--- src/rtl/axis_arb_pkg.sv ---
// Shared types for the two-port AXI-Stream round-robin arbiter.
// Latency: n/a (types and constants only).
// Backpressure: n/a.
package axis_arb_pkg;

  // Number of arbitrated input ports
  localparam int NUM_PORTS = 2;

  // Arbiter FSM: IDLE spends one cycle choosing a port, BUSY streams the packet
  typedef enum logic {
    IDLE = 1'b0,
    BUSY = 1'b1
  } arb_state_t;

  // Turns a port index into the one-hot grant vector
  function automatic logic [NUM_PORTS-1:0] idx_to_onehot(input logic idx);
    return idx ? 2'b10 : 2'b01;
  endfunction

endpackage

--- src/rtl/axis_out_stage.sv ---
// One-deep registered AXI-Stream output slice (data, valid, last).
// Latency: an accepted beat appears on out_* one clock later.
// Backpressure: in_ready = ~out_valid | out_ready, so a held beat stalls input while a draining beat allows a same-cycle refill.
module axis_out_stage #(
  parameter int DATA_W = 8
) (
  input  logic              clk,
  input  logic              rst,
  input  logic              in_valid,
  output logic              in_ready,
  input  logic [DATA_W-1:0] in_data,
  input  logic              in_last,
  output logic              out_valid,
  input  logic              out_ready,
  output logic [DATA_W-1:0] out_data,
  output logic              out_last
);

  // Slot can take a new beat when empty or when its current beat leaves now
  assign in_ready = ~out_valid | out_ready;

  // Load on input handshake, otherwise drop valid once the downstream takes the beat
  always_ff @(posedge clk) begin
    if (rst) begin
      out_valid <= 1'b0;
      out_data  <= '0;
      out_last  <= 1'b0;
    end else if (in_valid && in_ready) begin
      out_valid <= 1'b1;
      out_data  <= in_data;
      out_last  <= in_last;
    end else if (out_ready) begin
      out_valid <= 1'b0;
    end
  end

endmodule

--- src/rtl/axis_rr_arb2.sv ---
// Two-port packet-locked round-robin AXI-Stream arbiter with per-port packet counters.
// Latency: one arbitration cycle before a packet's first beat, then one cycle through the output register.
// Backpressure: only the granted port sees ready, equal to the output slot's ready; the other port is held off.
module axis_rr_arb2
  import axis_arb_pkg::*;
#(
  parameter int DATA_W = 8,
  parameter int CNT_W  = 8
) (
  input  logic              clk,
  input  logic              rst,
  input  logic [DATA_W-1:0] s0_tdata_in,
  input  logic              s0_tvalid_in,
  input  logic              s0_last_in,
  output logic              s0_tready_out,
  input  logic [DATA_W-1:0] s1_tdata_in,
  input  logic              s1_tvalid_in,
  input  logic              s1_last_in,
  output logic              s1_tready_out,
  output logic [DATA_W-1:0] m_tdata_out,
  output logic              m_tvalid_out,
  output logic              m_last_out,
  input  logic              m_tready_in,
  output logic [1:0]        grant_out,
  output logic [CNT_W-1:0]  pkt_cnt0_out,
  output logic [CNT_W-1:0]  pkt_cnt1_out
);

  arb_state_t        state;
  logic              grant_idx;   // port owning the current packet
  logic              rr_ptr;      // port favoured on the next tie
  logic              pick_idx;
  logic              sel_valid;
  logic              sel_last;
  logic [DATA_W-1:0] sel_data;
  logic              os_in_valid;
  logic              os_in_ready;
  logic              xfer;

  // Tie goes to the pointer; a lone requester wins outright
  always_comb begin
    pick_idx = 1'b0;
    if (s0_tvalid_in && s1_tvalid_in) begin
      pick_idx = rr_ptr;
    end else if (s1_tvalid_in) begin
      pick_idx = 1'b1;
    end
  end

  // Route the granted port's beat toward the output slot
  always_comb begin
    sel_valid = s0_tvalid_in;
    sel_last  = s0_last_in;
    sel_data  = s0_tdata_in;
    if (grant_idx) begin
      sel_valid = s1_tvalid_in;
      sel_last  = s1_last_in;
      sel_data  = s1_tdata_in;
    end
  end

  assign os_in_valid   = (state == BUSY) && sel_valid;
  assign xfer          = os_in_valid && os_in_ready;
  assign s0_tready_out = (state == BUSY) && !grant_idx && os_in_ready;
  assign s1_tready_out = (state == BUSY) &&  grant_idx && os_in_ready;

  // Arbitration FSM: choose a port in IDLE, hold it until its last beat moves
  always_ff @(posedge clk) begin
    if (rst) begin
      state        <= IDLE;
      grant_idx    <= 1'b0;
      rr_ptr       <= 1'b0;
      grant_out    <= 2'b00;
      pkt_cnt0_out <= '0;
      pkt_cnt1_out <= '0;
    end else begin
      case (state)
        IDLE: begin
          if (s0_tvalid_in || s1_tvalid_in) begin
            state     <= BUSY;
            grant_idx <= pick_idx;
            grant_out <= idx_to_onehot(pick_idx);
          end
        end
        BUSY: begin
          if (xfer && sel_last) begin
            state     <= IDLE;
            rr_ptr    <= ~grant_idx;
            grant_out <= 2'b00;
            if (grant_idx) begin
              pkt_cnt1_out <= pkt_cnt1_out + CNT_W'(1);
            end else begin
              pkt_cnt0_out <= pkt_cnt0_out + CNT_W'(1);
            end
          end
        end
        default: begin
          state     <= IDLE;
          grant_out <= 2'b00;
        end
      endcase
    end
  end

  axis_out_stage #(
    .DATA_W(DATA_W)
  ) u_out_stage (
    .clk      (clk),
    .rst      (rst),
    .in_valid (os_in_valid),
    .in_ready (os_in_ready),
    .in_data  (sel_data),
    .in_last  (sel_last),
    .out_valid(m_tvalid_out),
    .out_ready(m_tready_in),
    .out_data (m_tdata_out),
    .out_last (m_last_out)
  );

endmodule

--- config.mk ---
export PLATFORM = ihp-sg13g2
export DESIGN_NAME = axis_rr_arb2
export DESIGN_NICKNAME = d
export VERILOG_FILES = /design/src/rtl/axis_arb_pkg.sv /design/src/rtl/axis_out_stage.sv /design/src/rtl/axis_rr_arb2.sv
export SDC_FILE = /design/constraint.sdc
export NUM_CORES = 1
export LEC_CHECK = 0
export BUFFER_PORTS_ARGS = -buffer_cell sg13g2_buf_2
export CAP_MARGIN = 40
export CELL_PAD_IN_SITES_DETAIL_PLACEMENT = 1
export CELL_PAD_IN_SITES_GLOBAL_PLACEMENT = 2
export CORE_UTILIZATION = 34
export CTS_CLUSTER_DIAMETER = 120
export CTS_CLUSTER_SIZE = 7
export DETAILED_ROUTE_END_ITERATION = 7
export PLACE_DENSITY = 0.83
export SYNTH_ARGS = -nofsm -noshare
export SYNTH_HDL_FRONTEND = slang
export SYNTH_HIERARCHICAL = 1
export SYNTH_SLANG_ARGS = --single-unit
--- constraint.sdc ---
create_clock -name clk -period 1.45 [get_ports clk]
set_clock_uncertainty 0.2 [all_clocks]
set_input_delay 0.29 -clock clk [delete_from_list [all_inputs] [get_ports clk]]
set_output_delay 0.29 -clock clk [all_outputs]
set_load 0.02 [all_outputs]
== After elaboration in Yosys (flattened, before gate mapping) ==
Cells that the tools add are included.

* Register bits: 31
* Bits of input ports: 23

* Multiplexer cells: 14
* Equality and inequality tests: 2
* Bitwise operators: 4
* Add/subtract/negate cells: 2
* Reduce and logical (&&, ||, !) cells: 16

{| class="wikitable"
|+ Operators by type and width
! kind !! count
|-
| $add 8x1->8 const B || 2
|-
| $logic_and 1x1->1 || 8
|-
| $mux 1 || 8
|-
| $mux 8 || 1
|-
| $mux 2 || 3
|-
| $reduce_and 2->1 || 3
|-
| $reduce_and 3->1 || 2
|-
| $pmux 2 s2 || 1
|-
| $not 1->1 || 3
|-
| $ne 2x1->1 const B || 1
|-
| $ne 2x2->1 const B || 1
|-
| $pmux 1 s2 || 1
|-
| $reduce_bool 2->1 || 1
|-
| $logic_not 1->1 || 1
|-
| $logic_or 1x1->1 || 1
|-
| $or 1x1->1 || 1
|}

== Longest topological paths before layout ==
Gate-level depths: netlist of the first run.

* Depth in word-level cells: 6
* Mapped depth: 7

== Hierarchy ==
Netlist of the first run, hierarchy kept.

{| class="wikitable"
|+ By module, submodules not included
! module !! seq. area each (um^2) !! instances !! area each (um^2) !! cells each
|-
| axis_rr_arb2 || 1028.8 || 1 || 2219.0 || 136
|-
| axis_out_stage || 489.9 || 1 || 903.6 || 45
|}

== Worst setup path after synthesis of the first run ==
Ideal clock, no wire load.

* Path type: input-to-reg
* Start point: input port m_tready_in
* End point: register pkt_cnt1_out[7]
* Stages on the path: 6
* Data required time: 1.128 ns
* Arrival time: 0.962 ns
* Setup slack: 0.166 ns
* Cell sequence: nand2b_2 nand2_2 a21o_1 buf_4 nor4_2 mux2_1

* Longest elaborated chain between the ends: 4

{| class="wikitable"
|+ Ends and longest elaborated chain
! what !! RTL line !! text
|-
| from (decl) || axis_rr_arb2.sv:23 || <nowiki>input logic m_tready_in,</nowiki>
|-
| $or 1x1->1 || axis_out_stage.sv:20 || <nowiki>assign in_ready = ~out_valid | out_ready;</nowiki>
|-
| $logic_and 1x1->1 || axis_rr_arb2.sv:63 || <nowiki>assign xfer = os_in_valid && os_in_ready;</nowiki>
|-
| $logic_and 1x1->1 || axis_rr_arb2.sv:86 || <nowiki>if (xfer && sel_last) begin</nowiki>
|-
| $reduce_and 3->1 (no line) || n/a ||
|-
| to (signal assigned) || axis_rr_arb2.sv:91 || <nowiki>pkt_cnt1_out <= pkt_cnt1_out + CNT_W'(1);</nowiki>
|-
| to (decl) || axis_rr_arb2.sv:26 || <nowiki>output logic [CNT_W-1:0] pkt_cnt1_out</nowiki>
|}

Every way passes these cells.
A chain may end at the register's enable or synchronous reset.

== Worst setup path in the final report of the first run ==
* Start point: register grant_idx
* End point: register u_out_stage.out_data[1]

* Elaborated cells on any way between the ends: 4
* Classes of those cells: mux (2); reduce/logical (2)

{| class="wikitable"
|+ RTL lines
! what !! RTL line !! text
|-
| from (decl) || axis_rr_arb2.sv:30 || <nowiki>logic grant_idx;</nowiki>
|-
| from (signal assigned) || axis_rr_arb2.sv:81 || <nowiki>grant_idx <= pick_idx;</nowiki>
|-
| $mux 8 || axis_rr_arb2.sv:55 || <nowiki>if (grant_idx) begin</nowiki>
|-
| named net sel_data[1] || axis_rr_arb2.sv:35 || <nowiki>logic [DATA_W-1:0] sel_data;</nowiki>
|-
| to (signal assigned) || axis_out_stage.sv:30 || <nowiki>out_data <= in_data;</nowiki>
|-
| to (decl) || axis_out_stage.sv:15 || <nowiki>output logic [DATA_W-1:0] out_data,</nowiki>
|}

The timed path passes the listed nets, and every way through them passes these cells.

==> results of run 1 <==
worst min path at each step:
stage                                  endpoint    startpoint
after floorplan                          rr_ptr        rr_ptr
after global placement             grant_out[0]  grant_out[0]
after detailed placement           grant_out[1]  grant_out[1]
after CTS                 u_out_stage/out_valid   m_tready_in
after global routing      u_out_stage/out_valid   m_tready_in
final                              grant_out[1]  grant_out[1]
layer usage:
layer | share of wire (%) | up-vias | routed length, µm | global-route usage, %
Metal5 | 0 | - | 0 | 0
Metal4 | 0.23 | 0 | 14 | 0
Metal3 | 43 | 4 | 2670 | 7.65
Metal2 | 57 | 609 | 3520 | 13.4
Metal1 | - | 808 | - | -
synth_stat cells:
| cell | instances |
|---|---|
| nor2_1 | 16 |
| a21o_1 | 1 |
| buf_1 | 4 |
| mux2_1 | 23 |
| nand3b_1 | 1 |
| nand2_1 | 9 |
| inv_1 | 6 |
| nand3_1 | 6 |
| tiehi | 2 |
| a21oi_1 | 12 |
| and4_1 | 1 |
| nand2_2 | 1 |
| nor2b_1 | 22 |
| o21ai_1 | 10 |
| buf_2 | 4 |
| and2_1 | 6 |
| buf_8 | 1 |
| nor4_2 | 1 |
| or4_1 | 1 |
| nand4_1 | 3 |
| or2_1 | 2 |
| buf_4 | 1 |
| nand2b_2 | 1 |
| nor2b_2 | 1 |
| or3_1 | 6 |
| nor3_1 | 4 |
| xor2_1 | 1 |
| xnor2_1 | 3 |
| dfrbpq_1 | 31 |
| nor4_1 | 1 |
tightest hold or removal path, delay by kind of cell (launching register included):
| family | cells | cell delay [ns] |
|---|---|---|
| flip-flops | 1 | 0.18 |
| AO/OA/AOI/OAI | 1 | 0.05 |
| AND/OR/NAND/NOR | 1 | 0.04 |
kinds of logic (layout without fill, tap and decap cells):
family,after synthesis,after routing,synth area share [%]
buffers and inverters,16,87,4.36
AND/OR/NAND/NOR,82,82,24.5
other,2,31,0.465
XOR/XNOR,4,4,1.86
AO/OA/AOI/OAI,23,23,6.80
flip-flops,31,31,48.6
multiplexers,23,23,13.4
flip-flops by register name, indices dropped and copies added, names as in the netlist:
signal	count
u_out_stage/out_last	1
pkt_cnt0_out	8
u_out_stage/out_valid	1
u_out_stage/out_data	8
pkt_cnt1_out	8
grant_idx	1
grant_out	2
rr_ptr	1
state	1
cell type report:
| cell class | instances | area share [%] |
|---|---|---|
| Multi-Input combinational cell | 132 | 36.4 |
| Timing Repair Buffer | 71 | 15.7 |
| Clock buffer | 9 | 3.27 |
| Inverter | 6 | 0.818 |
| Clock inverter | 1 | 0.136 |
| Sequential cell | 31 | 38.0 |
| Tie cell | 31 | 5.63 |
report_power, final:
part / internal (W) / total (W) / switching [W]
combinational: 0.0000958 / 0.000189 / 0.0000929
clock: 0.000229 / 0.000443 / 0.000214
sequential: 0.00119 / 0.00120 / 0.0000116
per-stage QoR:
step                utilization [%]  setup WS (ns)
finish                         46.1          0.109
detailed placement             44.5         0.0213
global placement               44.5         0.0326
floorplan                         -          0.166
global route                   46.1         0.0184
CTS                            46.1         0.0897
==> summary.txt, run 1 <==
GRT
  – Vias in the first global route: 1509
  – Initial antenna violation count: 0
  – Tot GR Track Use: 5.07%
  – Total congestion overflow: 0
  – Largest net degree at the start of global routing: 9
  – First-pass GRT wire length: 9320 µm

Clock network
  – CTS tree: done
  – CTS Hold Bufs: 0
  – Worst-Skew Late Latency: 0.23 ns
  – Clk slew on worst S/H paths: 0.04 ns
  – CTS H-Tree Depth: 3
  – Clock buffer depth: 2
  – Postcts setup bufs: 0
  – CTS Sinks: 31
  – Clock Tree Root: buf_4
  – Post_cts resized: 0
  – TritonCTS Buffers: 9

Setup path
  – Cell family with most CP delay: buffers and inverters
  – Crit path buf inv count: 2
  – CP max stage cell: dfrbpq_1
  – Crit path launch type: register
  – CP startpoint: grant_idx
  – R2r startpoint: grant_idx
  – CP Depth: 5
  – R2R depth: 5
  – Data arrival time of the worst path: 1.25 ns
  – Worst Setup Path Type: register to register
  – Crit path max fanout: 8
  – Worst Path Required: 1.36 ns
  – Delay of the slowest cell on the worst path: 0.27 ns
  – Setup crit end: u_out_stage/out_data[1]
  – Cell Chain, Critical Path: buf_1 -> buf_1 -> mux2_1 -> nor2b_1 -> mux2_1
  – R2R Path End: u_out_stage/out_data[1]
  – CP endpoint kind: register
  – FF-to-FF setup slack: 0.11 ns

Die
  – Tap Cells: 0
  – Core area: 8670 µm²
  – Initial core utilization: 36.0%
  – Die Width: 131 µm
  – Die footprint: 17100 µm²
  – IO Pins: 53
  – Row cnt: 24
  – Die height: 131 µm

STA
  – Slew @ Worst Pin: 0.281 ns
  – Slew margin rel.: 88.8%
  – Worst hold slack: 0.108 ns
  – Final max-slew violation count: 0
  – Final setup TNS: 0 ns
  – Pins over their fanout limit: 0
  – Ratio of final minimum period to clock period: 92.5%
  – RSZ-0062 raised after global routing: false
  – Final hold vios: 0
  – Tmin final: 1.34 ns
  – Final Setup Violations: 0
  – FMAX: 0.746 GHz

Placement
  – Detailed Place HPWL: 4930 µm
  – Placed instance area: 3860 µm²
  – GP Congestion: 0.497
  – IO buf count: 52
  – Placed cell count: 271

Final layout
  – Share of layout cells above drive strength 1: 23.8%
  – Final cell count without fillers: 281
  – Commonest non-fill, non-tap cell in the layout: buf_2
  – Area of the multi-input gates: 1450 µm²
  – Layout Nets: 305
  – Area Overhead vs Synth: 27.9%
  – ANT cells: 0
  – FILL cells: 634
  – Final Instance Area: 3990 µm²
  – Most frequent cells in the layout: buf_2 (53), dfrbpq_1 (31), tiehi (31)
  – Sequential cell area: 1520 µm²

Synth
  – Netlist cell types: 30
  – Largest area contributor in the netlist: dfrbpq_1
  – Ys Warns: 4
  – Synth top area cells: dfrbpq_1 (49%), mux2_1 (13%), nor2b_1 (6.4%), nor2_1 (3.7%), a21oi_1 (3.5%)
  – Synth top area share: 48.6%
  – Post-synthesis register bit count: 31
  – Sequential-to-total area share from yosys stat: 48.6%
  – Netlist Area Pre-Place: 3120 µm²
  – Syn_area_per_cell: 17.3 µm²
  – Mapped Cells: 181

Drt
  – Via count: 1421
  – Post-route ant nets: 0
  – DR vias/cell: 5.06
  – Number of DRC markers in iteration 0: 43
  – Final wirelength: 6200 µm
  – WL/cell: 22.1 µm
  – DR DRC count: 0
  – Drt first pass iters: 2

Pwr
  – Pwr dens: 459 nW/µm²
  – Lkg Pwr: 281 nW
  – Peak supply drop: 0.00431 V
  – Total power: 0.00183 W

Flow run
  – MaxCap Viol Count: 0

Hold path
  – HP Class: register to register
  – Worst hold path depth: 2

Status
  – Status: completed
Note: power is estimated with default switching activity, not from simulation.
==> run 2: changes to the inputs <==
--- a/config.mk
+++ b/config.mk
@@ -11,9 +11,11 @@
 export CELL_PAD_IN_SITES_GLOBAL_PLACEMENT = 2
 export CORE_UTILIZATION = 34
 export CTS_CLUSTER_DIAMETER = 120
-export CTS_CLUSTER_SIZE = 7
+export CTS_CLUSTER_SIZE = 8
 export DETAILED_ROUTE_END_ITERATION = 7
+export HOLD_SLACK_MARGIN = 0.08
 export PLACE_DENSITY = 0.83
+export REMOVE_ABC_BUFFERS = 1
 export SYNTH_ARGS = -nofsm -noshare
 export SYNTH_HDL_FRONTEND = slang
 export SYNTH_HIERARCHICAL = 1
==> run 2 against run 1 <==
Effect of this change:
- first-iteration DRC count rose by 51%
- sequential power about the same
- maximum frequency increased by 0.15%
- largest cell class unchanged
- largest power group unchanged
==> summary.txt, run 2 (synthesized netlist as in run 1, its figures left out) <==
Die
  – Tap Cells: 0 (unchanged)
  – Initial core utilization: 36.0% (unchanged)
  – Die height: 131 µm (unchanged)
  – Row cnt: 24 (unchanged)
  – Die Width: 131 µm (unchanged)
  – Core area: 8670 µm² (unchanged)
  – IO Pins: 53 (unchanged)
  – Die footprint: 17100 µm² (unchanged)

Drt
  – DR vias/cell: 5.15 (+1.8%)
  – Final wirelength: 6360 µm (+2.5%)
  – DR DRC count: 0 (unchanged)
  – Metal3 Wirelength: 2630 µm (-1.6%)
  – Metal4 wire length: 127 µm (+810%)
  – Post-route ant nets: 0 (unchanged)
  – Via count: 1452 (+2.2%)
  – Routed length on Metal2: 3590 µm (+2.2%)
  – Drt first pass iters: 4 (+2)
  – WL/cell: 22.5 µm (+2.1%)
  – Top sig layer: Metal5
  – Number of DRC markers in iteration 0: 65 (+51%)

STA
  – Final Setup Violations: 0 (unchanged)
  – Ratio of final minimum period to clock period: 92.3% (-0.14 points)
  – Final hold vios: 0 (unchanged)
  – Tmin final: 1.34 ns (-0.00205 ns)
  – Final max-slew violation count: 0 (unchanged)
  – RSZ-0062 raised after global routing: false
  – FMAX: 0.747 GHz (+0.15%)
  – Slew @ Worst Pin: 0.258 ns (-0.0228 ns)
  – Pins over their fanout limit: 0 (unchanged)
  – Slew margin rel.: 89.7% (+0.91 points)
  – Worst hold slack: 0.102 ns (-0.00651 ns)

Flow run
  – MaxCap Viol Count: 0 (unchanged)

Hold path
  – HP Class: register to register
  – Worst hold path depth: 2 (unchanged)

Final layout
  – Top flop regs: pkt_cnt0_out (8), pkt_cnt1_out (8), u_out_stage/out_data (8)
  – Final cell count without fillers: 282 (+0.36%)
  – Most frequent cells in the layout: buf_2 (56), tiehi (31), dfrbpq_1 (30)
  – ANT cells: 0 (unchanged)
  – Final Instance Area: 4010 µm² (+0.36%)
  – FILL cells: 625 (-1.4%)
  – Share of layout cells above drive strength 1: 25.2% (+1.3 points)
  – Layout Nets: 306 (+0.33%)
  – Final core occ: 46.3% (+0.17 points)
  – Commonest non-fill, non-tap cell in the layout: buf_2
  – Area Overhead vs Synth: 28.4%

Placement
  – Detailed Place HPWL: 5170 µm (+4.8%)
  – Placed instance area: 3870 µm² (+0.28%)
  – Placed cell count: 272 (+0.37%)
  – IO buf count: 52 (unchanged)
  – GP Congestion: 0.488 (-1.8%)

Clock network
  – Clk slew on worst S/H paths: 0.04 ns (about the same)
  – Postcts setup bufs: 0 (unchanged)
  – Post_cts resized: 0 (unchanged)
  – Clock buffer depth: 2 (unchanged)
  – CTS tree: done
  – Clock Tree Root: buf_4
  – TritonCTS Buffers: 9 (unchanged)
  – CTS Sinks: 31 (unchanged)
  – Worst-Skew Late Latency: 0.22 ns (about the same)
  – CTS Hold Bufs: 0 (unchanged)
  – CTS H-Tree Depth: 3 (unchanged)

Setup path
  – Worst Setup Path Type: register to primary output
  – Data arrival time of the worst path: 0.85 ns (-0.40 ns)
  – Crit path max fanout: 7 (-1)
  – Worst Path Required: 0.96 ns (-0.40 ns)
  – CP endpoint kind: primary output
  – Crit path launch type: register
  – R2R depth: 6 (+1)

GRT
  – Vias in the first global route: 1549 (+2.7%)
  – Largest net degree at the start of global routing: 9 (unchanged)
  – Total congestion overflow: 0 (unchanged)
  – Tot GR Track Use: 5.30% (+0.23 points)
  – Initial antenna violation count: 0 (unchanged)
  – First-pass GRT wire length: 9950 µm (+6.7%)

Pwr
  – Total power: 0.00182 W (-0.63%)
  – Peak supply drop: 0.00318 V (-26%)
  – Lkg Pwr: 281 nW (about the same)
  – Pwr dens: 455 nW/µm² (-0.99%)

Status
  – Status: completed
## run 2: cell types whose count changed in the layout (fill, tap and decap cells not counted), sizes merged
cell  previous run  this run
buf             80        81
## run 2: area by class of cell
cell class              count  area [µm²]  area share [%]
inverters                   6        32.7           0.815
repair buffers             72         640            16.0
flip-flops and latches     31        1520            37.9
tie cells                  31         225            5.61
clock buffers               9         131            3.26
clock inverters             1        5.44           0.136
multi-input cells         132        1450            36.3
## run 2: routing by layer
metal | global-route usage, % | vias to the layer above
Metal1 | - | 810
Metal2 | 13.7 | 627
Metal3 | 8.03 | 13
Metal4 | 0.192 | 2
Metal5 | 0 | -
## run 2: path summary, 6_finish.rpt
check        slack (ns)              end         start
max reg2reg        0.15  pkt_cnt1_out[5]         state
min reg2reg        0.10     grant_out[0]  grant_out[0]
min                0.10     grant_out[0]  grant_out[0]
max                0.11    s0_tready_out     grant_idx
## run 2: power breakdown
part	switching (W)	internal, W	total, W
Combinational	0.0000932	0.0000950	0.000188
Sequential	0.0000123	0.00119	0.00120
Clock	0.000202	0.000228	0.000430
Total	0.000307	0.00151	0.00182
## run 2: per-stage QoR
stage                     worst slack [ns]  setup TNS (ns)
final                                0.111               0
after global routing                0.0108               0
after CTS                          0.00193               0
after detailed placement          -0.00514        -0.00514
after global placement              0.0583               0
after floorplan                    -0.0243         -0.0416
## run 2: critical path, stage by stage, from the launching register on
cell,delay [ns]
dfrbpq_2,0.21
buf_1,0.09
buf_2,0.11
nor2_1,0.09
buf_2,0.12
==> run 3: changes to the inputs <==
--- a/config.mk
+++ b/config.mk
@@ -5,16 +5,17 @@
 export SDC_FILE = /design/constraint.sdc
 export NUM_CORES = 1
 export LEC_CHECK = 0
+export ABC_AREA = 1
 export BUFFER_PORTS_ARGS = -buffer_cell sg13g2_buf_2
 export CAP_MARGIN = 40
 export CELL_PAD_IN_SITES_DETAIL_PLACEMENT = 1
 export CELL_PAD_IN_SITES_GLOBAL_PLACEMENT = 2
-export CORE_UTILIZATION = 34
+export CORE_UTILIZATION = 33
 export CTS_CLUSTER_DIAMETER = 120
 export CTS_CLUSTER_SIZE = 8
 export DETAILED_ROUTE_END_ITERATION = 7
 export HOLD_SLACK_MARGIN = 0.08
-export PLACE_DENSITY = 0.83
+export PLACE_DENSITY = 0.84
 export REMOVE_ABC_BUFFERS = 1
 export SYNTH_ARGS = -nofsm -noshare
 export SYNTH_HDL_FRONTEND = slang
==> run 3 against run 2 <==
Effect of this change:
- combinational power grew 11%
- power up 1.7%
- critical path type is now input pin to register
- flip-flop and latch count is the same
- sequential share of layout area is 0.85 points higher
- routed wire length decreased by 3.1%
==> summary.txt, run 3 <==
Status
  – Status: completed

Pwr
  – Clock network power share: 23.2% (-0.4 points)
  – Net Sw Frac: 17.5% (+0.66 points)
  – Lkg Pwr: 284 nW (+0.98%)
  – Sequential cell fraction of total power: 65.6% (-0.5 points)
  – Pwr dens: 473 nW/µm² (+4.1%)
  – Peak supply drop: 0.00293 V (-8.1%)
  – Total net switching power: 0.000325 W (+5.7%)
  – Internal: 0.00153 W (+0.88%)
  – Total power: 0.00185 W (+1.7%)
  – Logic pwr share: 11.2% (+0.9 points)

Synth
  – Largest area contributor in the netlist: dfrbpq_1
  – Netlist cell types: 24 (-20%)
  – Mapped Cells: 198 (+9.4%)
  – Synth top area share: 50.5% (+1.8 points)
  – Post-synth top cells: dfrbpq_1 (31), nand2_1 (24), inv_1 (22), nor2_1 (20), nand3_1 (19)
  – Synth top area cells: dfrbpq_1 (50%), nand2_1 (5.8%), nand3_1 (5.7%), nor2b_1 (5.4%), mux2_1 (4.8%)
  – Netlist Area Pre-Place: 3010 µm² (-3.6%)
  – Sequential-to-total area share from yosys stat: 50.5% (+1.8 points)
  – Syn_area_per_cell: 15.2 µm² (-12%)
  – Post-synthesis register bit count: 31 (unchanged)
  – Most common flop cell mapped by yosys: dfrbpq_1
  – Top-count cell post-synth: dfrbpq_1
  – Ys Warns: 4 (unchanged)

Drt
  – Post-route ant nets: 0 (unchanged)
  – Routed length on Metal2: 3680 µm (+2.5%)
  – Metal3 Wirelength: 2450 µm (-6.8%)
  – DR DRC count: 0 (unchanged)
  – Via count: 1457 (+0.34%)
  – Metal4 wire length: 28 µm (-78%)
  – Drt first pass iters: 4 (unchanged)
  – WL/cell: 20.4 µm (-9.5%)
  – Final wirelength: 6160 µm (-3.1%)
  – Number of DRC markers in iteration 0: 36 (-45%)
  – DR vias/cell: 4.82 (-6.3%)

Clock network
  – Post_cts resized: 0 (unchanged)
  – CTS Sinks: 31 (unchanged)
  – CTS tree: done
  – Worst-Skew Late Latency: 0.22 ns (about the same)
  – Clock Tree Root: buf_4
  – Clock buffer depth: 2 (unchanged)
  – Postcts setup bufs: 0 (unchanged)
  – CTS H-Tree Depth: 3 (unchanged)
  – Clk slew on worst S/H paths: 0.04 ns (about the same)
  – TritonCTS Buffers: 9 (unchanged)

STA
  – Final Setup Violations: 0 (unchanged)
  – RSZ-0062 raised after global routing: true
  – Tmin final: 1.32 ns (-0.0225 ns)
  – Final max-slew violation count: 0 (unchanged)
  – Ratio of final minimum period to clock period: 90.8% (-1.6 points)
  – Slew margin rel.: 93.1% (+3.4 points)
  – Pins over their fanout limit: 0 (unchanged)
  – Slew @ Worst Pin: 0.172 ns (-0.0859 ns)
  – FMAX: 0.760 GHz (+1.7%)
  – Final setup TNS: 0 ns (unchanged)
  – Final hold vios: 0 (unchanged)

Final layout
  – FILL cells: 629 (+0.64%)
  – Final Instance Area: 3920 µm² (-2.3%)
  – Layout Nets: 326 (+6.5%)
  – Share of layout cells above drive strength 1: 25.5% (+0.32 points)
  – Top flop regs: pkt_cnt0_out (8), pkt_cnt1_out (8), u_out_stage/out_data (8)
  – Area Overhead vs Synth: 30.1%
  – ANT cells: 0 (unchanged)
  – Most frequent cells in the layout: buf_2 (53), dfrbpq_1 (31), tiehi (31)
  – Commonest non-fill, non-tap cell in the layout: buf_2
  – Final cell count without fillers: 302 (+7.1%)

Setup path
  – Crit path launch type: input pin
  – Worst Path Required: 1.35 ns (+0.39 ns)
  – CP endpoint kind: register
  – CP max stage cell: dlygate4sd3_1
  – Crit path max fanout: 8 (+1)
  – Data arrival time of the worst path: 1.21 ns (+0.36 ns)
  – Crit path buf inv count: 4 (+1)
  – Delay of the slowest cell on the worst path: 0.36 ns (+0.15 ns)
  – Worst Setup Path Type: input pin to register
  – Cell Chain, Critical Path: dlygate4sd3_1 -> buf_2 -> inv_1 -> buf_1 -> o21ai_1 -> nor2_1
  – Cell family with most CP delay: buffers and inverters

Placement
  – GP Congestion: 0.501 (+2.6%)
  – IO buf count: 52 (unchanged)
  – Placed cell count: 291 (+7.0%)
  – Detailed Place HPWL: 5150 µm (-0.51%)
  – Placed instance area: 3760 µm² (-2.7%)

GRT
  – Largest net degree at the start of global routing: 9 (unchanged)
  – First-pass GRT wire length: 9830 µm (-1.2%)
  – Vias in the first global route: 1569 (+1.3%)
  – Tot GR Track Use: 5.30% (about the same)
  – Total congestion overflow: 0 (unchanged)
  – Initial antenna violation count: 0 (unchanged)

Die
  – IO Pins: 53 (unchanged)
  – Tap Cells: 0 (unchanged)
  – Row cnt: 24 (unchanged)
  – Die height: 131 µm (-0.25%)
  – Core area: 8620 µm² (-0.50%)
  – Die footprint: 17000 µm² (-0.50%)
  – Initial core utilization: 34.9% (-1.1 points)
  – Die Width: 131 µm (-0.25%)

Hold path
  – HP Class: register to register

Flow run
  – MaxCap Viol Count: 0 (unchanged)
-- run 3: changes by cell type in the layout (fill, tap and decap cells not counted), sizes merged, moves of 7 or more --
cell    change
nor2        +7
nand2b     +12
mux2       -15
nand2      +18
inv        +18
nand3      +13
-- run 3: worst paths after layout --
check / startpoint / to / slack (ns) / cells past startpoint
worst max-delay path: rst / grant_out[0] / 0.13 / 6
worst min-delay path: pkt_cnt0_out[3] / pkt_cnt0_out[3] / 0.1 / 2
worst max register to register: grant_idx / pkt_cnt1_out[7] / 0.13 / 9
worst min register to register: pkt_cnt0_out[3] / pkt_cnt0_out[3] / 0.1 / 2
-- run 3: power by group through the flow --
stage	logic, W	registers, W	clock network, W
after CTS	0.000211	0.00122	0.000451
after floorplan	0.000105	0.00125	0
after global placement	0.000205	0.00123	0
after global routing	0.000233	0.00122	0.000484
after detailed placement	0.000208	0.00123	0
final	0.000208	0.00122	0.000430
-- run 3: final cells by class --
cell class                      count  area, µm²  share of cell area (%)
Tie cell                           31        225                    5.75
Timing Repair Buffer               70        621                    15.8
Inverter                           24        138                    3.52
Multi-Input combinational cell    136       1280                    32.6
Sequential cell                    31       1520                    38.8
Clock buffer                        9        131                    3.34
Clock inverter                      1       5.44                   0.139
-- run 3: logic make-up (layout without fill, tap and decap cells) --
kind of cell    count (synthesis)  count (layout)  synth area share [%]
compound gates                 15              15                  4.52
xor+xnor                        2               2                 0.964
buf+inv                        29             104                  6.63
flops                          31              31                  50.5
mux                             8               8                  4.82
other cells                     2              31                 0.482
simple gates                  111             111                  32.1
-- run 3: stage by stage --
stage          hold slack, ns  setup WS, ns  utilization [%]
2_1_floorplan          0.0719       -0.0368                -
3_3_place_gp           0.0868        0.0342             43.6
3_5_place_dp           0.0940      -0.00534             43.6
4_1_cts                 0.105         0.111             45.4
5_1_grt                 0.124      -0.00990             45.4
6_report               0.0971         0.134             45.4
-- run 3: tightest hold or removal path, delay by kind of cell (launching register included) --
family,cells,cell delay [ns]
and+or+nand+nor,1,0.03
AOI/OAI and AO/OA,1,0.05
DFF,1,0.18
-- run 3: timing repair --
action,CTS,global route
endpoints found under the hold margin,4,0
hold buffers,1,0
setup endpoints to repair,0,1
-- run 3: per-layer routing --
metal   track usage (%)  up-vias  part of all wire, %
Metal5                0        -                    0
Metal4                0        0                 0.45
Metal3             7.49       11                   40
Metal2             14.6      615                   60
Metal1                -      831                    -
